## config.mk

```make
export PLATFORM = ihp-sg13g2
export DESIGN_NAME = toy_bus_tgt_arb_flat
export DESIGN_NICKNAME = d
export VERILOG_FILES = /design/src/rtl/toy_bus_pkg.sv /design/src/rtl/toy_bus_tgt_arb_if.sv /design/src/rtl/toy_bus_ost_cnt.sv /design/src/rtl/toy_bus_tgt_arb.sv /design/src/flat_wrapper.sv
export SDC_FILE = /design/constraint.sdc
export NUM_CORES = 1
export LEC_CHECK = 0
export ABC_AREA = 1
export BUFFER_PORTS_ARGS = -buffer_cell sg13g2_buf_2
export CAP_MARGIN = 20
export CORE_AREA = 35 35 604 607
export CTS_CLUSTER_DIAMETER = 200
export DETAILED_ROUTE_END_ITERATION = 10
export DIE_AREA = 0 0 639 642
export PLACE_DENSITY = 0.4
export SYNTH_ARGS = -nofsm -noshare
export SYNTH_HDL_FRONTEND = slang
export SYNTH_SLANG_ARGS = --single-unit
export TNS_END_PERCENT = 1
```

## constraint.sdc

```tcl
create_clock -name clk -period 1.4 [get_ports clk]
set_clock_uncertainty 0.1 [all_clocks]
set_input_delay 0.14 -clock clk [delete_from_list [all_inputs] [get_ports clk]]
set_output_delay 0.14 -clock clk [all_outputs]
set_load 0.05 [all_outputs]
```

## src/rtl/toy_bus_pkg.sv

```systemverilog
// rtl/toy_bus_pkg.sv - shared toy bus widths, opcodes, node ids and request payload type
package toy_bus_pkg;

    localparam int ADDR_W = 32;
    localparam int DATA_W = 256;
    localparam int STRB_W = 32;
    localparam int SB_W   = 10;
    localparam int ID_W   = 4;

    localparam logic OP_RD = 1'b0;
    localparam logic OP_WR = 1'b1;

    localparam logic [ID_W-1:0] NODE_CORE_LSU = 4'd1;
    localparam logic [ID_W-1:0] NODE_MASTER1  = 4'd5;

    typedef struct packed {
        logic [ADDR_W-1:0] addr;
        logic [DATA_W-1:0] data;
        logic [STRB_W-1:0] strb;
        logic              opcode;
        logic [ID_W-1:0]   src_id;
        logic [ID_W-1:0]   tgt_id;
        logic [SB_W-1:0]   sideband;
    } req_payload_t;

endpackage

```

## src/rtl/toy_bus_tgt_arb_if.sv

```systemverilog
// rtl/toy_bus_tgt_arb_if.sv - one toy bus link: single-beat request channel plus ack channel
// master: issues requests (req_* out, req_rdy in) and takes acks (ack_* in, ack_rdy out)
// slave : accepts requests and returns acks
interface toy_bus_tgt_arb_if;
    import toy_bus_pkg::*;

    logic              req_vld;
    logic              req_rdy;
    logic [ADDR_W-1:0] req_addr;
    logic [DATA_W-1:0] req_data;
    logic [STRB_W-1:0] req_strb;
    logic              req_opcode;
    logic [ID_W-1:0]   req_src_id;
    logic [ID_W-1:0]   req_tgt_id;
    logic [SB_W-1:0]   req_sideband;

    logic              ack_vld;
    logic              ack_rdy;
    logic              ack_opcode;
    logic [DATA_W-1:0] ack_data;
    logic [SB_W-1:0]   ack_sideband;
    logic [ID_W-1:0]   ack_src_id;
    logic [ID_W-1:0]   ack_tgt_id;

    modport master (
        output req_vld, req_addr, req_data, req_strb, req_opcode,
               req_src_id, req_tgt_id, req_sideband, ack_rdy,
        input  req_rdy, ack_vld, ack_opcode, ack_data, ack_sideband,
               ack_src_id, ack_tgt_id
    );

    modport slave (
        input  req_vld, req_addr, req_data, req_strb, req_opcode,
               req_src_id, req_tgt_id, req_sideband, ack_rdy,
        output req_rdy, ack_vld, ack_opcode, ack_data, ack_sideband,
               ack_src_id, ack_tgt_id
    );

endinterface

```

## src/rtl/toy_bus_ost_cnt.sv

```systemverilog
// rtl/toy_bus_ost_cnt.sv - saturating outstanding-transaction counter with full flag
// ports: clk, rst_n (async, active low), inc, dec, full (cnt==MAX), underflow (dec while cnt==0)
module toy_bus_ost_cnt #(
    parameter int MAX = 4,
    parameter int W   = $clog2(MAX + 1)
) (
    input  logic clk,
    input  logic rst_n,
    input  logic inc,
    input  logic dec,
    output logic full,
    output logic underflow
);

    logic [W-1:0] cnt;

    always_ff @(posedge clk or negedge rst_n) begin
        if (!rst_n) begin
            cnt <= '0;
        end else if (inc && !dec && cnt != W'(MAX)) begin
            cnt <= cnt + 1'b1;
        end else if (dec && !inc && cnt != '0) begin
            cnt <= cnt - 1'b1;
        end
    end

    assign full      = (cnt == W'(MAX));
    assign underflow = dec && (cnt == '0);

endmodule

```

## src/rtl/toy_bus_tgt_arb.sv

```systemverilog
// rtl/toy_bus_tgt_arb.sv - two-source round-robin target arbiter with forward slice and ack routing
// ports: clk, rst_n (async, active low); in0/in1 source links (slave); out target link (master);
//        err_unroute sticky flag for acks with unknown tgt_id or with no request outstanding
module toy_bus_tgt_arb
    import toy_bus_pkg::*;
#(
    parameter logic [ID_W-1:0] SRC_ID0 = 4'd1,
    parameter logic [ID_W-1:0] SRC_ID1 = 4'd5,
    parameter int              MAX_OST = 4
) (
    input  logic              clk,
    input  logic              rst_n,
    toy_bus_tgt_arb_if.slave  in0,
    toy_bus_tgt_arb_if.slave  in1,
    toy_bus_tgt_arb_if.master out,
    output logic              err_unroute
);

    logic         full0, full1, under0, under1;
    logic         elig0, elig1, free, gnt0, gnt1, acc0, acc1;
    logic         rr_ptr, slice_vld;
    req_payload_t slice_q, pay0, pay1;
    logic         hit0, hit1, ack_hs0, ack_hs1, unroute_hs;

    assign pay0 = '{addr: in0.req_addr, data: in0.req_data, strb: in0.req_strb,
                    opcode: in0.req_opcode, src_id: in0.req_src_id,
                    tgt_id: in0.req_tgt_id, sideband: in0.req_sideband};
    assign pay1 = '{addr: in1.req_addr, data: in1.req_data, strb: in1.req_strb,
                    opcode: in1.req_opcode, src_id: in1.req_src_id,
                    tgt_id: in1.req_tgt_id, sideband: in1.req_sideband};

    // rr_ptr only breaks ties; a lone eligible port always wins
    assign elig0 = in0.req_vld && !full0;
    assign elig1 = in1.req_vld && !full1;
    assign free  = !slice_vld || out.req_rdy;
    assign gnt0  = elig0 && (!elig1 || !rr_ptr);
    assign gnt1  = elig1 && (!elig0 ||  rr_ptr);
    assign acc0  = gnt0 && free;
    assign acc1  = gnt1 && free;

    assign in0.req_rdy = acc0;
    assign in1.req_rdy = acc1;

    always_ff @(posedge clk or negedge rst_n) begin
        if (!rst_n) begin
            slice_vld <= 1'b0;
            slice_q   <= '0;
            rr_ptr    <= 1'b0;
        end else if (acc0) begin
            slice_vld <= 1'b1;
            slice_q   <= pay0;
            rr_ptr    <= 1'b1;
        end else if (acc1) begin
            slice_vld <= 1'b1;
            slice_q   <= pay1;
            rr_ptr    <= 1'b0;
        end else if (out.req_rdy) begin
            slice_vld <= 1'b0;
        end
    end

    assign out.req_vld      = slice_vld;
    assign out.req_addr     = slice_q.addr;
    assign out.req_data     = slice_q.data;
    assign out.req_strb     = slice_q.strb;
    assign out.req_opcode   = slice_q.opcode;
    assign out.req_src_id   = slice_q.src_id;
    assign out.req_tgt_id   = slice_q.tgt_id;
    assign out.req_sideband = slice_q.sideband;

    // unknown tgt_id is drained (rdy=1) so a stray ack cannot wedge the target
    assign hit0       = (out.ack_tgt_id == SRC_ID0);
    assign hit1       = (out.ack_tgt_id == SRC_ID1) && !hit0;
    assign unroute_hs = out.ack_vld && !hit0 && !hit1;
    assign ack_hs0    = out.ack_vld && hit0 && in0.ack_rdy;
    assign ack_hs1    = out.ack_vld && hit1 && in1.ack_rdy;

    assign in0.ack_vld  = out.ack_vld && hit0;
    assign in1.ack_vld  = out.ack_vld && hit1;
    assign out.ack_rdy  = hit0 ? in0.ack_rdy : (hit1 ? in1.ack_rdy : 1'b1);

    assign in0.ack_opcode   = out.ack_opcode;
    assign in0.ack_data     = out.ack_data;
    assign in0.ack_sideband = out.ack_sideband;
    assign in0.ack_src_id   = out.ack_src_id;
    assign in0.ack_tgt_id   = out.ack_tgt_id;
    assign in1.ack_opcode   = out.ack_opcode;
    assign in1.ack_data     = out.ack_data;
    assign in1.ack_sideband = out.ack_sideband;
    assign in1.ack_src_id   = out.ack_src_id;
    assign in1.ack_tgt_id   = out.ack_tgt_id;

    toy_bus_ost_cnt #(.MAX(MAX_OST)) u_ost0 (
        .clk(clk), .rst_n(rst_n), .inc(acc0), .dec(ack_hs0),
        .full(full0), .underflow(under0)
    );

    toy_bus_ost_cnt #(.MAX(MAX_OST)) u_ost1 (
        .clk(clk), .rst_n(rst_n), .inc(acc1), .dec(ack_hs1),
        .full(full1), .underflow(under1)
    );

    always_ff @(posedge clk or negedge rst_n) begin
        if (!rst_n) begin
            err_unroute <= 1'b0;
        end else if (unroute_hs || under0 || under1) begin
            err_unroute <= 1'b1;
        end
    end

endmodule

```

## src/flat_wrapper.sv

```systemverilog
// flat-port wrapper written by rule: the top's interface ports become plain ports
module toy_bus_tgt_arb_flat import toy_bus_pkg::*;
#(
    parameter logic [ID_W-1:0] SRC_ID0 = 4'd1,
    parameter logic [ID_W-1:0] SRC_ID1 = 4'd5,
    parameter int              MAX_OST = 4
)
  (clk, rst_n, err_unroute, in0_req_vld, in0_req_addr, in0_req_data, in0_req_strb, in0_req_opcode, in0_req_src_id, in0_req_tgt_id, in0_req_sideband, in0_ack_rdy, in0_req_rdy, in0_ack_vld, in0_ack_opcode, in0_ack_data, in0_ack_sideband, in0_ack_src_id, in0_ack_tgt_id, in1_req_vld, in1_req_addr, in1_req_data, in1_req_strb, in1_req_opcode, in1_req_src_id, in1_req_tgt_id, in1_req_sideband, in1_ack_rdy, in1_req_rdy, in1_ack_vld, in1_ack_opcode, in1_ack_data, in1_ack_sideband, in1_ack_src_id, in1_ack_tgt_id, out_req_vld, out_req_addr, out_req_data, out_req_strb, out_req_opcode, out_req_src_id, out_req_tgt_id, out_req_sideband, out_ack_rdy, out_req_rdy, out_ack_vld, out_ack_opcode, out_ack_data, out_ack_sideband, out_ack_src_id, out_ack_tgt_id);
  toy_bus_tgt_arb_if in0_i ();
  toy_bus_tgt_arb_if in1_i ();
  toy_bus_tgt_arb_if out_i ();
  input  logic clk;
  input  logic rst_n;
  output logic err_unroute;
  input wire logic [$bits(in0_i.req_vld)-1:0] in0_req_vld;
  input wire logic [$bits(in0_i.req_addr)-1:0] in0_req_addr;
  input wire logic [$bits(in0_i.req_data)-1:0] in0_req_data;
  input wire logic [$bits(in0_i.req_strb)-1:0] in0_req_strb;
  input wire logic [$bits(in0_i.req_opcode)-1:0] in0_req_opcode;
  input wire logic [$bits(in0_i.req_src_id)-1:0] in0_req_src_id;
  input wire logic [$bits(in0_i.req_tgt_id)-1:0] in0_req_tgt_id;
  input wire logic [$bits(in0_i.req_sideband)-1:0] in0_req_sideband;
  input wire logic [$bits(in0_i.ack_rdy)-1:0] in0_ack_rdy;
  output wire logic [$bits(in0_i.req_rdy)-1:0] in0_req_rdy;
  output wire logic [$bits(in0_i.ack_vld)-1:0] in0_ack_vld;
  output wire logic [$bits(in0_i.ack_opcode)-1:0] in0_ack_opcode;
  output wire logic [$bits(in0_i.ack_data)-1:0] in0_ack_data;
  output wire logic [$bits(in0_i.ack_sideband)-1:0] in0_ack_sideband;
  output wire logic [$bits(in0_i.ack_src_id)-1:0] in0_ack_src_id;
  output wire logic [$bits(in0_i.ack_tgt_id)-1:0] in0_ack_tgt_id;
  input wire logic [$bits(in1_i.req_vld)-1:0] in1_req_vld;
  input wire logic [$bits(in1_i.req_addr)-1:0] in1_req_addr;
  input wire logic [$bits(in1_i.req_data)-1:0] in1_req_data;
  input wire logic [$bits(in1_i.req_strb)-1:0] in1_req_strb;
  input wire logic [$bits(in1_i.req_opcode)-1:0] in1_req_opcode;
  input wire logic [$bits(in1_i.req_src_id)-1:0] in1_req_src_id;
  input wire logic [$bits(in1_i.req_tgt_id)-1:0] in1_req_tgt_id;
  input wire logic [$bits(in1_i.req_sideband)-1:0] in1_req_sideband;
  input wire logic [$bits(in1_i.ack_rdy)-1:0] in1_ack_rdy;
  output wire logic [$bits(in1_i.req_rdy)-1:0] in1_req_rdy;
  output wire logic [$bits(in1_i.ack_vld)-1:0] in1_ack_vld;
  output wire logic [$bits(in1_i.ack_opcode)-1:0] in1_ack_opcode;
  output wire logic [$bits(in1_i.ack_data)-1:0] in1_ack_data;
  output wire logic [$bits(in1_i.ack_sideband)-1:0] in1_ack_sideband;
  output wire logic [$bits(in1_i.ack_src_id)-1:0] in1_ack_src_id;
  output wire logic [$bits(in1_i.ack_tgt_id)-1:0] in1_ack_tgt_id;
  output wire logic [$bits(out_i.req_vld)-1:0] out_req_vld;
  output wire logic [$bits(out_i.req_addr)-1:0] out_req_addr;
  output wire logic [$bits(out_i.req_data)-1:0] out_req_data;
  output wire logic [$bits(out_i.req_strb)-1:0] out_req_strb;
  output wire logic [$bits(out_i.req_opcode)-1:0] out_req_opcode;
  output wire logic [$bits(out_i.req_src_id)-1:0] out_req_src_id;
  output wire logic [$bits(out_i.req_tgt_id)-1:0] out_req_tgt_id;
  output wire logic [$bits(out_i.req_sideband)-1:0] out_req_sideband;
  output wire logic [$bits(out_i.ack_rdy)-1:0] out_ack_rdy;
  input wire logic [$bits(out_i.req_rdy)-1:0] out_req_rdy;
  input wire logic [$bits(out_i.ack_vld)-1:0] out_ack_vld;
  input wire logic [$bits(out_i.ack_opcode)-1:0] out_ack_opcode;
  input wire logic [$bits(out_i.ack_data)-1:0] out_ack_data;
  input wire logic [$bits(out_i.ack_sideband)-1:0] out_ack_sideband;
  input wire logic [$bits(out_i.ack_src_id)-1:0] out_ack_src_id;
  input wire logic [$bits(out_i.ack_tgt_id)-1:0] out_ack_tgt_id;
  assign in0_i.req_vld = in0_req_vld;
  assign in0_i.req_addr = in0_req_addr;
  assign in0_i.req_data = in0_req_data;
  assign in0_i.req_strb = in0_req_strb;
  assign in0_i.req_opcode = in0_req_opcode;
  assign in0_i.req_src_id = in0_req_src_id;
  assign in0_i.req_tgt_id = in0_req_tgt_id;
  assign in0_i.req_sideband = in0_req_sideband;
  assign in0_i.ack_rdy = in0_ack_rdy;
  assign in0_req_rdy = in0_i.req_rdy;
  assign in0_ack_vld = in0_i.ack_vld;
  assign in0_ack_opcode = in0_i.ack_opcode;
  assign in0_ack_data = in0_i.ack_data;
  assign in0_ack_sideband = in0_i.ack_sideband;
  assign in0_ack_src_id = in0_i.ack_src_id;
  assign in0_ack_tgt_id = in0_i.ack_tgt_id;
  assign in1_i.req_vld = in1_req_vld;
  assign in1_i.req_addr = in1_req_addr;
  assign in1_i.req_data = in1_req_data;
  assign in1_i.req_strb = in1_req_strb;
  assign in1_i.req_opcode = in1_req_opcode;
  assign in1_i.req_src_id = in1_req_src_id;
  assign in1_i.req_tgt_id = in1_req_tgt_id;
  assign in1_i.req_sideband = in1_req_sideband;
  assign in1_i.ack_rdy = in1_ack_rdy;
  assign in1_req_rdy = in1_i.req_rdy;
  assign in1_ack_vld = in1_i.ack_vld;
  assign in1_ack_opcode = in1_i.ack_opcode;
  assign in1_ack_data = in1_i.ack_data;
  assign in1_ack_sideband = in1_i.ack_sideband;
  assign in1_ack_src_id = in1_i.ack_src_id;
  assign in1_ack_tgt_id = in1_i.ack_tgt_id;
  assign out_req_vld = out_i.req_vld;
  assign out_req_addr = out_i.req_addr;
  assign out_req_data = out_i.req_data;
  assign out_req_strb = out_i.req_strb;
  assign out_req_opcode = out_i.req_opcode;
  assign out_req_src_id = out_i.req_src_id;
  assign out_req_tgt_id = out_i.req_tgt_id;
  assign out_req_sideband = out_i.req_sideband;
  assign out_ack_rdy = out_i.ack_rdy;
  assign out_i.req_rdy = out_req_rdy;
  assign out_i.ack_vld = out_ack_vld;
  assign out_i.ack_opcode = out_ack_opcode;
  assign out_i.ack_data = out_ack_data;
  assign out_i.ack_sideband = out_ack_sideband;
  assign out_i.ack_src_id = out_ack_src_id;
  assign out_i.ack_tgt_id = out_ack_tgt_id;
  toy_bus_tgt_arb #(.SRC_ID0(SRC_ID0), .SRC_ID1(SRC_ID1), .MAX_OST(MAX_OST)) u_core (.clk(clk), .rst_n(rst_n), .in0(in0_i), .in1(in1_i), .out(out_i), .err_unroute(err_unroute));
endmodule
```

After elaboration in Yosys (flattened, before gate mapping)
Index checks and enable logic that the tools add are counted.

operators by class
  muxes and demuxes = 13
  add/sub/neg operators = 4
  reductions and logical operators = 48
  eq/ne operators = 6

operator list
  kind                                                                 number
  339-bit two-way mux                                                  2
  1-bit logical AND                                                    23
  1-bit zero test                                                      12
  3-bit two-way mux                                                    4
  3-bit nonzero test                                                   3
  1-bit two-way mux                                                    7
  3-bit by 1-bit adder with 3-bit output (second input constant)       2
  3-bit == test (second input constant)                                2
  3-bit zero test                                                      2
  3-bit inequality test (second input constant)                        2
  2-bit nonzero test                                                   3
  3-bit by 1-bit subtractor with 3-bit output (second input constant)  2
  1-bit logical OR                                                     5
  4-bit by 1-bit == test with 1-bit output (second input constant)     1
  4-bit by 3-bit == test with 1-bit output (second input constant)     1

storage, ports and cells
  input bits = 961
  output and inout bits = 896
  word-level logic and storage cells = 83
  register bits after elaboration = 348

Logic depth before layout (Yosys ltp)
Gate-level depths: netlist of the first run.

  depth in word-level cells = 12
  depth in mapped cells = 12
  gate-level depth less buffers = 11

By module
From an unflattened synthesis of the first run, not the netlist that was laid out.

unflattened totals
  cell total of the unflattened synthesis = 3245
  area, all modules = 46203.7 um^2

by module, submodules not included
  module           cells each  seq. area each (um^2)  area an instance (um^2)  instances
  toy_bus_tgt_arb  3187        16754.2                45427.1                  1
  toy_bus_ost_cnt  29          147.0                  388.3                    2

Worst setup path after synthesis of the first run
Ideal clock, no wire load.

  kind = reg-to-reg
  start point = register u_core.slice_vld, in the netlist u_core.out.req_vld
  end point = register u_core.u_ost1.cnt[0]
  arrival = 1.047 ns
  setup time = 0.124 ns
  setup slack = 0.129 ns
  clock period less this slack = 1.271 ns
  path buffers = 0
  cell stages (with the launch flop) = 8
  required time = 1.176 ns
  cells stage by stage = dfrbpq_1 -> nand2b_2 -> nand3_1 -> a21oi_2 -> inv_1 -> nand2_1 -> nand2_1 -> xor2_1

between the ends
  longest elaborated chain between the ends = 7
  elaborated cells between the ends (all ways) = 10
  classes of those cells = 1 x mux; 9 x reduce/logical

ends and longest elaborated chain
  item                                 line                   source
  from (decl)                          toy_bus_tgt_arb.sv:21  logic rr_ptr, slice_vld;
  from (signal assigned)               toy_bus_tgt_arb.sv:46  slice_vld <= 1'b0;
  from (signal assigned)               toy_bus_tgt_arb.sv:50  slice_vld <= 1'b1;
  from (signal assigned)               toy_bus_tgt_arb.sv:54  slice_vld <= 1'b1;
  1-bit zero test (*)                  toy_bus_tgt_arb.sv:35  assign free = !slice_vld || out.req_rdy;
  1-bit logical OR (*)                 toy_bus_tgt_arb.sv:35
  1-bit logical AND (*)                toy_bus_tgt_arb.sv:39  assign acc1 = gnt1 && free;
  named net in1_req_rdy                flat_wrapper.sv:40     output wire logic [$bits(in1_i.req_rdy)-1:0] in1_req_rdy;
  1-bit zero test                      toy_bus_ost_cnt.sv:22  end else if (dec && !inc && cnt != '0) begin
  1-bit logical AND (2 in series)      toy_bus_ost_cnt.sv:22
  2-bit nonzero test (no source line)  --
  to (signal assigned)                 toy_bus_ost_cnt.sv:21  cnt <= cnt + 1'b1;
  to (signal assigned)                 toy_bus_ost_cnt.sv:23  cnt <= cnt - 1'b1;
  to (decl)                            toy_bus_ost_cnt.sv:15  logic [W-1:0] cnt;

The timed path passes the listed nets; every way through them passes the cells marked *.
A chain may end at the register's enable or synchronous reset.

Worst setup path in the final report of the first run
  start point = register u_core.u_ost0.cnt[0]
  end point = register u_core.slice_q, in the netlist u_core.out.req_data[134]

between the ends
  longest elaborated chain between the ends = 8
  elaborated cells between the ends (all ways) = 11
  classes of those cells = 1 x eq/ne; 1 x mux; 9 x reduce/logical

ends and longest elaborated chain
  item                                 line                   source
  from (decl)                          toy_bus_ost_cnt.sv:15
  from (signal assigned)               toy_bus_ost_cnt.sv:21
  from (signal assigned)               toy_bus_ost_cnt.sv:23
  3-bit == test (*)                    toy_bus_ost_cnt.sv:27  assign full = (cnt == W'(MAX));
  1-bit zero test (*)                  toy_bus_tgt_arb.sv:33  assign elig0 = in0.req_vld && !full0;
  1-bit logical AND (*)                toy_bus_tgt_arb.sv:33
  1-bit zero test                      toy_bus_tgt_arb.sv:37  assign gnt1 = elig1 && (!elig0 || rr_ptr);
  1-bit logical OR                     toy_bus_tgt_arb.sv:37
  1-bit logical AND                    toy_bus_tgt_arb.sv:37
  1-bit logical AND                    toy_bus_tgt_arb.sv:39
  2-bit nonzero test (no source line)  --
  to (signal assigned)                 toy_bus_tgt_arb.sv:51  slice_q <= pay0;
  to (signal assigned)                 toy_bus_tgt_arb.sv:55  slice_q <= pay1;
  to (decl)                            toy_bus_tgt_arb.sv:22  req_payload_t slice_q, pay0, pay1;

Every way passes the cells marked *; elsewhere a longest branch is shown, timed or not.

==> run summary, run 1 <==
The worst setup path is launched from a flop. STA puts the critical path data required time at 1510 ps. The run gives 66 as the count of endpoints failing setup in the final report. The critical path goes through nor2_2, nand2_2, nand3_1, buf_1, nor2_2, buf_16, buf_8, buf_16, buf_8, buf_2, a22oi_1, nand2_1.

Setup repair after global routing could not meet its margin everywhere. Including well taps, the total number of placed cells is 2955. The combinational family with the most area after synthesis is buffers and inverters. The run gives 410000 um^2 as the area of the die.

The number of global-route vias before repair was 23500. The count of yosys warnings during synthesis is 1, and the die extent in y is 642 um. The register-to-register setup slack was -50 ps; the all-layer global routing usage was 6.85%.

The library cell used most frequently in the layout, excluding fill and tap cells, is buf_2. After the last flow step, the layout net total stands at 4663. For the clock insertion delay at the later pin of the skew report, the log shows 330 ps. The minimum period implied by the final worst setup slack is 1450 ps, and the summed instance area of the synthesized netlist is 34000 um^2. The final standard cell area without fillers came out at 56900 um^2.

The initial detailed-routing violation count is 1383, and the critical path's largest stage delay is 190 ps. The run gives 1570 ps as the data arrival time of the critical path. The finished layout holds 3710 standard cells, fillers aside. Along the worst path, the maximum fanout reaches 8.

Headroom to the max-slew limit came out at 88.8%. Across the run, the number of max-cap violations was 0. The final reports fail on negative setup slack. The max-fanout violation count is 0, and the mean area per synthesized cell is 15.3 um^2. The die is 639 um wide.

Hold is met by 124 ps. The total overflow left after global routing is 0. The flow ran to the end, but the final reports show violations.

Of the cells placed in the final design, the portion with a size suffix greater than 1 is 38.1%. The initial utilization of the core area, before any placement, comes to 10.5%. For the pin with the worst max-slew slack, the measured transition is 280 ps. The critical path in this run is classified as flop to flop.

Fill cells in the final layout number 23000. The number of rows in the core area is 150, and the area share of xor/xnor cells in the synthesized design is 0.171%. Summing the areas of all compound-gate instances in the mapped netlist gives 12.9% of the synthesized area.

For the total via count in the routed design, the log shows 22200. Of the available clock period, the critical path in the final layout requires 104%. The first detailed-routing pass took 5 iterations.

The clock tree synthesis step divided the H-tree into 3 levels. The routed design has 230000 um of wire. The run gives 3 as the maximum buffer depth of the clock tree.

The number of hold violations in the final report was 0. The CTS sink count came out at 348. The largest total area in the synthesized netlist belongs to dfrbpq_1.

The largest individual stage delay along the critical path comes from the cell dfrbpq_2. The final worst-path setup slack is -54.3 ps, and the register area share after synthesis is 50.2%. The post-route DRC violation count was 0.

The number of buffers inserted by port buffering is 1043. The flip-flop and latch count after synthesis works out to 348. The flow inserted 0 tap cells.

The number of buffers created by CTS was 55; the total buffers and inverters traversed by the critical path was 6. For the number of top-level pins, the log shows 1857. The area added between synthesis and finish is 67.5%. The worst hold path belongs to the class input pin to flop.

The wire-length estimate of the detail-placed layout is 196000 um. At the end of routability-driven placement, the weighted congestion stood at 0.636. The simple-gate portion of the synthesized area was 16.0%. Ranked by total cell area, the synthesized netlist is headed by dfrbpq_1 (50%), buf_1 (12%), a22oi_1 (11%). The reported leakage power is 17100 nW.

For this design the ratio of total power to cell area is 1080 nW/um^2. The number of unique standard cell types used by synthesis came out at 25. The portion of synthesized area spent on multiplexers is 0%. The post-route antenna net violation count is 0. The wire length per cell came out at 62.1 um.

The clock edge transition at the registers on the reported setup and hold paths is 30 ps. The tools report the clock tree root buffer cell as buf_16. The count of final max-slew check failures was 0.

The area inside the core boundary is 323000 um^2, and the initial antenna violation count is 21. Among cell families on the critical path, the largest total delay comes from buffers and inverters. Post-synth net total: 3179.

The logs give 61.5 mW for the total chip power and 2218 for the post-synthesis cell count. STA classifies the critical path endpoint as a flop. The global-route wire length before repair is 283000 um, and the standard cell area after detailed placement is 42100 um^2. The top cell types in the final layout, fill and taps aside, are buf_2 (1126), dlygate4sd3_1 (682), nand2_1 (356). TritonCTS built the clock tree. Largest voltage drop on the vdd net: 0.0215 V. The maximum number of pins on one net before global-route repair was 9. The synthesized design devotes to its leading area cell type 50.2% of total area.

For this run, the top clock speed supported by timing is 0.688 GHz. Dividing the detail-routed via count by the number of cells gives 5.99.
==> sequential cells by signal, summed over array words and instances, names as in the netlist <==
signal                   flops
u_core.err_unroute           1
u_core.out.req_addr         32
u_core.out.req_data        256
u_core.out.req_opcode        1
u_core.out.req_sideband     10
u_core.out.req_src_id        4
u_core.out.req_strb         32
u_core.out.req_tgt_id        4
u_core.out.req_vld           1
u_core.rr_ptr                1
u_core.u_ost0.cnt            3
u_core.u_ost1.cnt            3
==> through the flow <==
| step | setup slack (ps) | util (%) | setup TNS (ps) |
|---|---|---|---|
| after detailed placement | -176 | 13.1 | -16910 |
| after CTS | -160 | 17.1 | -7270 |
| after global routing | -245 | 17.6 | -24510 |
| after floorplan | 129 | - | 0 |
| final | -54.3 | 17.6 | -1260 |
| after global placement | -142 | 13.0 | -13380 |
==> worst register-to-register path: stages (launching register included) <==
cell and delay (ps):
dfrbpq_2 190, nor2_2 40, nand2_2 30, nand3_1 100, buf_1 100, nor2_2 100
buf_16 100, buf_8 100, buf_16 110, buf_8 80, buf_2 100, a22oi_1 110
nand2_1 70
==> routing by layer <==
layer	wire [um]	vias to the layer above	GRT usage, %	share of wire [%]
Metal4	8360	99	0.653	3.6
Metal3	112000	915	12.1	49
Metal5	4020	-	0.431	1.7
Metal1	-	10400	-	-
Metal2	106000	10900	14.4	46
==> what timing repair did <==
item / in CTS / in global routing
endpoints found under the setup margin: 85 / 334
hold buffers: 606 / 76
setup buffers: 6 / 2
pin swaps: 5 / 20
resized for setup: 44 / 91
endpoints found under the hold margin: 344 / 77
==> cell type report <==
cell class              instances  area, um^2  area share [%]
diodes                          2        10.9          0.0191
multi-input cells            1085        9940            17.5
repair buffers               2128       26700            46.9
inverters                      84         486           0.855
clock buffers                  61        2720            4.79
flip-flops and latches        348       17100            30.0
clock inverters                 2        12.7          0.0223
==> final timing paths <==
check                                             start                       end  cells after the start
min in group asynchronous                         rst_n   u_core.out.req_addr[12]                      2
worst max-delay path               u_core.u_ost0.cnt[0]  u_core.out.req_data[134]                     12
worst max register to register     u_core.u_ost0.cnt[0]  u_core.out.req_data[134]                     12
worst min register to register  u_core.out.req_strb[27]   u_core.out.req_strb[27]                      2
worst min-delay path                    in1_req_addr[0]    u_core.out.req_addr[0]                      4
max in group asynchronous                         rst_n   u_core.out.req_addr[16]                      5
==> synthesized netlist by cell type <==
| master | n |
|---|---|
| a21oi_1 | 72 |
| a21oi_2 | 1 |
| a22oi_1 | 339 |
| buf_1 | 554 |
| buf_16 | 4 |
| buf_2 | 42 |
| buf_4 | 44 |
| buf_8 | 57 |
| dfrbpq_1 | 348 |
| inv_1 | 83 |
| inv_16 | 1 |
| nand2_1 | 358 |
| nand2_2 | 9 |
| nand2b_2 | 1 |
| nand3_1 | 279 |
| nand3b_1 | 1 |
| nor2_1 | 6 |
| nor2_2 | 5 |
| nor2b_1 | 2 |
| nor2b_2 | 1 |
| nor3_1 | 2 |
| nor3_2 | 1 |
| o21ai_1 | 4 |
| xnor2_1 | 1 |
| xor2_1 | 3 |
==> power by group <==
| part | switching, mW | total [mW] | internal [mW] |
|---|---|---|---|
| Combinational | 19.3 | 29.0 | 9.76 |
| Sequential | 2.21 | 22.5 | 20.3 |
| Clock | 3.66 | 9.91 | 6.23 |
| Total | 25.2 | 61.5 | 36.3 |
==> logic make-up (layout without fill, tap and decap cells) <==
group                     after synthesis  count (layout)
and+or+nand+nor                       665             665
xor gates and xnor gates                4               4
buffers and inverters                 785            2275
AOI/OAI and AO/OA                     416             416
other                                   0               2
DFF                                   348             348
(Power assumes the default switching activity.)
==> inputs of run 2 (changes only) <==
--- a/config.mk
+++ b/config.mk
@@ -5,13 +5,12 @@
 export SDC_FILE = /design/constraint.sdc
 export NUM_CORES = 1
 export LEC_CHECK = 0
-export ABC_AREA = 1
 export BUFFER_PORTS_ARGS = -buffer_cell sg13g2_buf_2
 export CAP_MARGIN = 20
-export CORE_AREA = 35 35 604 607
+export CORE_AREA = 35 35 602 605
 export CTS_CLUSTER_DIAMETER = 200
 export DETAILED_ROUTE_END_ITERATION = 10
-export DIE_AREA = 0 0 639 642
+export DIE_AREA = 0 0 637 640
 export PLACE_DENSITY = 0.4
 export SYNTH_ARGS = -nofsm -noshare
 export SYNTH_HDL_FRONTEND = slang
==> run 2 against run 1 <==
Fmax is 5.8% lower. Power decreased by 22%. Critical endpoint is now u_core.out.req_data[219]. Global-route usage up 1.6 points. Highest routed layer unchanged. The run still ends with negative setup slack unresolved.
==> run summary, run 2 <==
The flow ran to the end, but the final reports show violations. Violations in the final reports: negative setup slack (unchanged). The flip-flop count of the largest register after layout is 256 (unchanged), and the reported leakage power is 17200 nW (was 17100 nW). Final worst-path setup slack: -144 ps (was -54.3 ps). For the register area share after synthesis, the log shows 52.0% (was 50.2%). Most prevalent standard cell on the critical path: buf_16.

Standard cell area after detailed placement: 40200 um^2 (was 42100 um^2). Top cells by area in the synthesized netlist: dfrbpq_1 (52%), buf_1 (12%), a22oi_1 (9.0%) (was dfrbpq_1 (50%), buf_1 (12%), a22oi_1 (11%)). For the post-synth net total, the log shows 2984 (was 3179). The logs give 89.0% (was 88.8%) for the normalized max-slew margin and 1485 (was 1383) for the initial detailed-routing violation count. The internal power is 30.0 mW (was 36.3 mW).

The logs give 0.648 GHz (was 0.688 GHz) for the top achievable clock speed and 245000 um (was 196000 um) for the sum of net half-perimeters after detailed placement. The leading area contributor after synthesis was dfrbpq_1 (unchanged). The horizontal extent of the die is 637 um (was 639 um), and the summed instance area of the synthesized netlist is 32800 um^2 (was 34000 um^2). The area added between synthesis and finish is 68.1% (was 67.5%). Master of the slowest instance on the critical path: mux2_2 (was dfrbpq_2). For the post-route antenna net violation count, the log shows 0 (unchanged).

The top cell type's share of synthesized area was 52.0% (was 50.2%). The number of top-level pins came out at 1857 (unchanged). The number of buffers inserted by port buffering is 1043 (unchanged).

Setup repair after global routing could not meet its margin everywhere. The count of final max-slew check failures is 0 (unchanged), and the portion of the clock cycle consumed by the worst path in the final layout is 110% (was 104%). The tools report the filler cell count in the final layout as 22900 (was 23000). The minimum period implied by the final worst setup slack was 1540 ps (was 1450 ps); the residual overflow from global routing was 0 (unchanged). Mean area per synthesized cell: 16.2 um^2 (was 15.3 um^2). The tools report the net switching component of the power as 17.7 mW (was 25.2 mW). The maximum number of pins on one net before global-route repair came out at 9 (unchanged). The tools report the all-layer global routing usage as 8.43% (was 6.85%). The tools report the count of yosys warnings during synthesis as 1 (unchanged). The post-route DRC violation count came out at 0 (unchanged). TritonCTS built the clock tree. The total buffers and inverters traversed by the critical path is 6 (unchanged), and the final weighted congestion of routability-driven global placement is 0.666 (was 0.636). The global-route wire length before repair was 332000 um (was 283000 um); the data required time at the worst endpoint was 1490 ps (was 1510 ps).

The number of unique standard cell types used by synthesis is 27 (was 25), and the global routing usage on Metal3 is 13.2% (was 12.1%). Sequential share of power: 40.7% (was 36.6%). Most frequent standard cell in the layout excluding fill and tap cells: buf_2 (unchanged). The worst min-delay path class was input pin to flop (unchanged). The run gives 4407 (was 4663) as the layout net count.

The run gives 408000 um^2 (was 410000 um^2) as the area of the die. Most frequent cell after synthesis: buf_1 (unchanged). The power per cell area came out at 865 nW/um^2 (was 1080 nW/um^2). The starting density of the core is 10.2% (was 10.5%), and the maximum buffer depth of the clock tree is 3 (unchanged). The die extent in y came out at 640 um (was 642 um). The tools report the type of element capturing the critical path as a flop (unchanged). The number of hold violations in the final report was 0 (unchanged); the initial antenna violation count was 24 (was 21). The utilization after layout was 17.2% (was 17.6%); the share of cells above drive strength 1 was 39.4% (was 38.1%). For the count of endpoints failing setup in the final report, the log shows 279 (was 66). The run gives 348 (unchanged) as the CTS sink count. Top post-synthesis cells by count: buf_1 (558), dfrbpq_1 (348), inv_1 (276) (was buf_1 (554), nand2_1 (358), dfrbpq_1 (348)). The run gives 0 (unchanged) as the max-fanout violation count.

Top flip-flop cell by instance count after synthesis: dfrbpq_1 (unchanged). The logs give 0 (unchanged) for the number of well-tap cells placed and 0 (unchanged) for the total of max-cap violations. The clock power share is 20.6% (was 16.1%), and the fraction of Metal2 tracks used by global routing is 19.0% (was 14.4%). The critical path's largest stage delay came out at 200 ps (was 190 ps). The tools report the number of detailed-route iterations in the first pass as 5 (unchanged).

The category of the most critical setup path is flop to flop (unchanged). The final standard cell area without fillers is 55100 um^2 (was 56900 um^2). The number of rows in the core area is 150 (unchanged). The category of cells accounting for the largest share of critical-path delay was buffers and inverters (unchanged).

The run gives 55 (unchanged) as the number of buffers created by CTS. The largest voltage drop on the vdd net came out at 0.0181 V (was 0.0215 V). The clock tree root buffer cell was buf_16 (unchanged). The proportion of power drawn by combinational gates is 38.7% (was 47.3%), and the transition time at the pin with the least slew margin is 275 ps (was 280 ps). The flip-flop and latch count after synthesis came out at 348 (unchanged).

The number of global-route vias before repair was 22000 (was 23500). Layer with the highest usage: Metal2 (unchanged). The final wirelength came out at 283000 um (was 230000 um). Most frequent cells in the layout: buf_2 (1117), dlygate4sd3_1 (661), dfrbpq_1 (347) (was buf_2 (1126), dlygate4sd3_1 (682), nand2_1 (356)). The tools report the Metal4 demand-to-capacity share in global routing as 1.91% (was 0.653%). Data arrival time of the critical path: 1630 ps (was 1570 ps).

Area inside the core boundary: 321000 um^2 (was 323000 um^2). The post-synthesis cell count was 2023 (was 2218). CP cell instances: nor2_2, a221oi_1, nand2_2, buf_8, buf_16, inv_16, buf_16, buf_2, buf_16, mux2_2, mux2_1 (was nor2_2, nand2_2, nand3_1, buf_1, nor2_2, buf_16, buf_8, buf_16, buf_8, buf_2, a22oi_1, nand2_1). The clock edge transition at the registers on the reported setup and hold paths works out to 30 ps (about the same). The total via count in the routed design was 21700 (was 22200); the wire length per cell was 81.8 um (was 62.1 um).

The count of H-tree levels built during CTS is 3 (unchanged), and the via density per instance is 6.27 (was 5.99). The clock insertion delay at the later pin of the skew report was 340 ps (was 330 ps). The tools report the kind of start point of the critical path as a flop (unchanged). The highest net fanout along the worst path was 5 (was 8); the switching power share of the total was 37.0% (was 40.9%).
run 2: cell types whose count changed after synthesis, moves of 5 or more:
cell | previous run | this run
o21ai_1 | 4 | 274
buf_8 | 57 | 17
mux2_1 | 0 | 141
and2_1 | 0 | 5
inv_1 | 83 | 276
a22oi_1 | 339 | 272
nand3_1 | 279 | 0
nand2_1 | 358 | 6
a21oi_1 | 72 | 4
nand2_2 | 9 | 0
buf_2 | 42 | 35
a21o_1 | 0 | 5
run 2: path summary, 6_finish.rpt:
path,start,endpoint,slack [ps],cells past startpoint
setup reg to reg,u_core.u_ost0.cnt[1],u_core.out.req_data[219],-140,11
hold / removal,in1_req_strb[3],u_core.out.req_strb[3],60,3
max in group asynchronous,rst_n,u_core.out.req_data[183],660,4
min in group asynchronous,rst_n,u_core.out.req_data[66],110,3
hold reg to reg,u_core.out.req_data[192],u_core.out.req_data[192],220,1
setup / recovery,u_core.u_ost0.cnt[1],u_core.out.req_data[219],-140,11
run 2: metal layers:
metal | vias up | wire [um]
Metal5 | - | 2690
Metal3 | 1218 | 122000
Metal1 | 9438 | -
Metal4 | 96 | 19900
Metal2 | 10900 | 138000
run 2: what timing repair did:
action                                  CTS  global route
hold buffers                            559           102
resized for setup                       150            47
endpoints found under the setup margin  343           347
hold endpoints to repair                340           102
pin swaps                                45            56
setup buffers                            11             1
run 2: kinds of logic after synthesis:
kind of cell	share of synthesized area, %
xor gates and xnor gates	0.0443
and+or+nand+nor	1.00
muxes	7.80
buffers and inverters	22.1
AOI/OAI and AO/OA	17.1
DFF	52.0
run 2: metrics by stage:
step | cells | worst slack [ps] | setup TNS (ps) | hold WS, ps | power [mW]
floorplan | 2023 | 30.6 | 0 | 121 | 28.7
global placement | 2717 | -604 | -162120 | 180 | 36.6
detailed placement | 2717 | -560 | -146240 | 180 | 36.5
CTS | 3348 | -309 | -42340 | -163 | 48.1
global route | 3455 | -367 | -75460 | 0.0994 | 49.9
finish | 3455 | -144 | -14950 | 64.7 | 47.7
run 2: final cells by class:
class                           count  area, um^2  area share (%)
Sequential cell                   348       17000            30.9
Timing Repair Buffer             2028       25200            45.7
Inverter                          277        1540            2.79
Clock inverter                      1        10.9          0.0197
Multi-Input combinational cell    736        8570            15.5
Clock buffer                       60        2720            4.94
Antenna cell                        5        27.2          0.0494
run 2: power groups by stage:
stage / combinational [mW] / sequential [mW] / clock, mW
after detailed placement: 16.9 / 19.6 / 0
after floorplan: 5.03 / 23.6 / 0
after global routing: 19.8 / 19.7 / 10.4
after CTS: 18.6 / 19.5 / 9.92
final: 18.5 / 19.4 / 9.83
after global placement: 17.0 / 19.6 / 0
run 2: worst register-to-register path: cells and delay by family (launching register included):
family / cells / stage delay, ps
AO/OA/AOI/OAI: 1 / 190
buffers and inverters: 6 / 480
flip-flops: 1 / 190
multiplexers: 2 / 320
AND/OR/NAND/NOR: 2 / 140
==> inputs of run 3 (changes only) <==
--- a/config.mk
+++ b/config.mk
@@ -11,6 +11,7 @@
 export CTS_CLUSTER_DIAMETER = 200
 export DETAILED_ROUTE_END_ITERATION = 10
 export DIE_AREA = 0 0 637 640
+export GPL_ROUTABILITY_DRIVEN = 0
 export PLACE_DENSITY = 0.4
 export SYNTH_ARGS = -nofsm -noshare
 export SYNTH_HDL_FRONTEND = slang
==> constraint.sdc (replaced) <==
create_clock -name clk -period 1.45 [get_ports clk]
set_clock_uncertainty 0.1 [all_clocks]
set_input_delay 0.145 -clock clk [delete_from_list [all_inputs] [get_ports clk]]
set_output_delay 0.145 -clock clk [all_outputs]
set_load 0.05 [all_outputs]
==> run 3 against run 2 <==
The flow still finishes with violations (negative setup slack). Largest power group unchanged. Power shrank 3.6%. Highest routed layer unchanged. Routed wire length grew 2.2%. Combinational power shrank 4%. Via count shrank 0.50%.
==> run summary, run 3 (synthesis results as in run 2) <==
Clock insertion delay at the later pin of the skew report: 320 ps (was 340 ps). The category of the most critical setup path was flop to flop (unchanged). The reported leakage power was 17200 nW (about the same). The timing endpoint of the critical path was u_core.out.req_data[60] (was u_core.out.req_data[219]). The horizontal extent of the die is 637 um (unchanged). The Metal3 wire length is 126000 um (was 122000 um). For the number of cells after detailed placement, the log shows 2710 (was 2717). The logs give 348 (unchanged) for the CTS sink count and 5 (unchanged) for the number of detailed-route iterations in the first pass. The starting density of the core was 10.2% (unchanged); the layout net count was 4425 (was 4407). The area added between synthesis and finish works out to 68.0% (was 68.1%). The final cell count without fillers came out at 3475 (was 3455).

For the initial detailed-routing violation count, the log shows 1559 (was 1485). The wire length per cell was 83.1 um (was 81.8 um). The register cell area after layout is 17100 um^2 (was 17000 um^2).

The power per cell area is 834 nW/um^2 (was 865 nW/um^2), and the number of well-tap cells placed is 0 (unchanged). The logs give -190 ps (was -140 ps) for the register-to-register setup slack and 321000 um^2 (unchanged) for the area inside the core boundary. Most frequent cells in the layout: buf_2 (1109), dlygate4sd3_1 (675), dfrbpq_1 (345) (was buf_2 (1117), dlygate4sd3_1 (661), dfrbpq_1 (347)). The kind of start point of the critical path was a flop (unchanged). The clock edge transition at the registers on the reported setup and hold paths came out at 30 ps (about the same). Clock tree root buffer cell: buf_16 (unchanged).

Largest voltage drop on the vdd net: 0.0188 V (was 0.0181 V). The utilization after layout was 17.1% (was 17.2%). The area of the die came out at 408000 um^2 (unchanged). The via density per instance was 6.20 (was 6.27); the final standard cell area without fillers was 55100 um^2 (about the same). Worst min-delay path class: input pin to flop (unchanged). The data required time at the worst endpoint is 1540 ps (was 1490 ps), and the portion of the clock cycle consumed by the worst path in the final layout is 113% (was 110%). The tools report the post-route DRC violation count as 0 (unchanged). The tools report the all-layer global routing usage as 8.60% (was 8.43%). The type of element capturing the critical path was a flop (unchanged). The highest net fanout along the worst path was 8 (was 5); the detailed-routing wirelength on Metal2 was 141000 um (was 138000 um). For the standard cell area after detailed placement, the log shows 40200 um^2 (about the same).

Number of cells traversed by the worst register-to-register path: 11 (unchanged). The terminus of the critical flop-to-flop path is u_core.out.req_data[60] (was u_core.out.req_data[219]). The run gives 9 (unchanged) as the maximum number of pins on one net before global-route repair. Violations in the final reports: negative setup slack (unchanged). For the count of H-tree levels built during CTS, the log shows 3 (unchanged). The tools report the source of the worst register-to-register timing path as u_core.u_ost0.cnt[1] (unchanged).

The final worst-path setup slack is -187 ps (was -144 ps). The tools report the count of final max-slew check failures as 0 (unchanged). For the final wirelength, the log shows 289000 um (was 283000 um). The total via count in the routed design was 21500 (was 21700); the residual overflow from global routing was 0 (unchanged). The tools report the sum of net half-perimeters after detailed placement as 251000 um (was 245000 um).

Setup repair after global routing could not meet its margin everywhere. The share of cells above drive strength 1 came out at 38.4% (was 39.4%). The logs give 32 (was 24) for the initial antenna violation count and 22300 (was 22000) for the number of global-route vias before repair. The total of max-cap violations came out at 0 (unchanged).

The number of hold violations in the final report is 0 (unchanged). The critical path launch point is u_core.u_ost0.cnt[1] (unchanged). The highest metal layer with signal wires is Metal5 (unchanged).

Transition time at the pin with the least slew margin: 287 ps (was 275 ps). The most frequent standard cell in the layout excluding fill and tap cells is buf_2 (unchanged). The global-route wire length before repair was 336000 um (was 332000 um); the area of combinational cells with multiple inputs was 8540 um^2 (was 8570 um^2). The number of buffers inserted by port buffering is 1043 (unchanged), and the number of rows in the core area is 150 (unchanged). The maximum buffer depth of the clock tree is 3 (unchanged), and the minimum period implied by the final worst setup slack is 1640 ps (was 1540 ps). The filler cell count in the final layout came out at 22900 (about the same).

The logs give 88.5% (was 89.0%) for the normalized max-slew margin and 1730 ps (was 1630 ps) for the data arrival time of the critical path. TritonCTS built the clock tree. The post-route antenna net violation count was 0 (unchanged); the max-fanout violation count was 0 (unchanged). Top achievable clock speed: 0.611 GHz (was 0.648 GHz). The run finished, with violations left. For the number of buffers created by CTS, the log shows 56 (was 55).

The number of top-level pins is 1857 (unchanged), and the flip-flop count of the largest register after layout is 256 (unchanged). The run gives 18900 um (was 19900 um) as the length of routed Metal4 wiring. The die extent in y is 640 um (unchanged), and the count of endpoints failing setup in the final report is 294 (was 279).
-- run 3: cell types whose count changed in the layout (fill, tap and decap cells not counted), moves of 8 or more --
cell,delta
buf_1,+14
buf_2,-8
buf_4,+8
dlygate4sd3_1,+14
mux2_1,+18
mux2_2,-18
-- run 3: timing repair --
action | CTS | global route
gates resized for setup | 133 | 21
pin swaps | 6 | 8
setup buffers | 18 | 3
hold buffers | 559 | 116
setup endpoints to repair | 344 | 344
hold endpoints to repair | 342 | 116
-- run 3: layout make-up --
cell class,count,share of cell area [%]
Multi-Input combinational cell,736,15.5
Timing Repair Buffer,2045,45.8
Clock inverter,5,0.0691
Antenna cell,4,0.0395
Clock buffer,60,4.94
Sequential cell,348,30.9
Inverter,277,2.76
-- run 3: per-layer routing --
layer,track usage (%),up-vias
Metal5,0.259,-
Metal4,1.86,107
Metal3,13.8,1148
Metal2,19.2,10800
Metal1,-,9475
-- run 3: power breakdown --
part | switching, mW | internal (mW)
clock | 3.49 | 6.03
sequential | 1.65 | 17.0
combinational | 12.0 | 5.78
total | 17.1 | 28.9
-- run 3: stage by stage --
stage          hold slack [ps]  total power, mW  setup WS (ps)  setup TNS, ps
3_5_place_dp               190             35.3           -637        -163750
3_3_place_gp               190             35.4           -634        -168260
4_1_cts                   -179             46.4           -277         -32240
6_report                  83.7             46.0           -187         -19670
2_1_floorplan              127             27.7           17.2              0
5_1_grt                  0.984             48.2           -349         -70200
-- run 3: worst min-delay path by stage --
stage,startpoint,endpoint,slack [ps],cells past startpoint
2_1_floorplan,out_req_rdy,u_core.out.req_vld,130,1
3_3_place_gp,out_ack_data[184],in0_ack_data[184],190,0
3_5_place_dp,out_ack_data[184],in0_ack_data[184],190,0
4_1_cts,in1_req_data[240],u_core.out.req_data[240],-180,3
5_1_grt,in0_req_data[92],u_core.out.req_data[92],1,3
6_report,in0_req_data[220],u_core.out.req_data[220],80,3
-- run 3: worst max-delay path: stages (launching register included) --
cell	delay (ps)
dfrbpq_2	180
nor2_2	40
a221oi_1	190
nand2_2	180
buf_8	140
inv_8	40
buf_16	70
buf_1	90
buf_8	90
buf_8	80
mux2_1	190
mux2_1	120
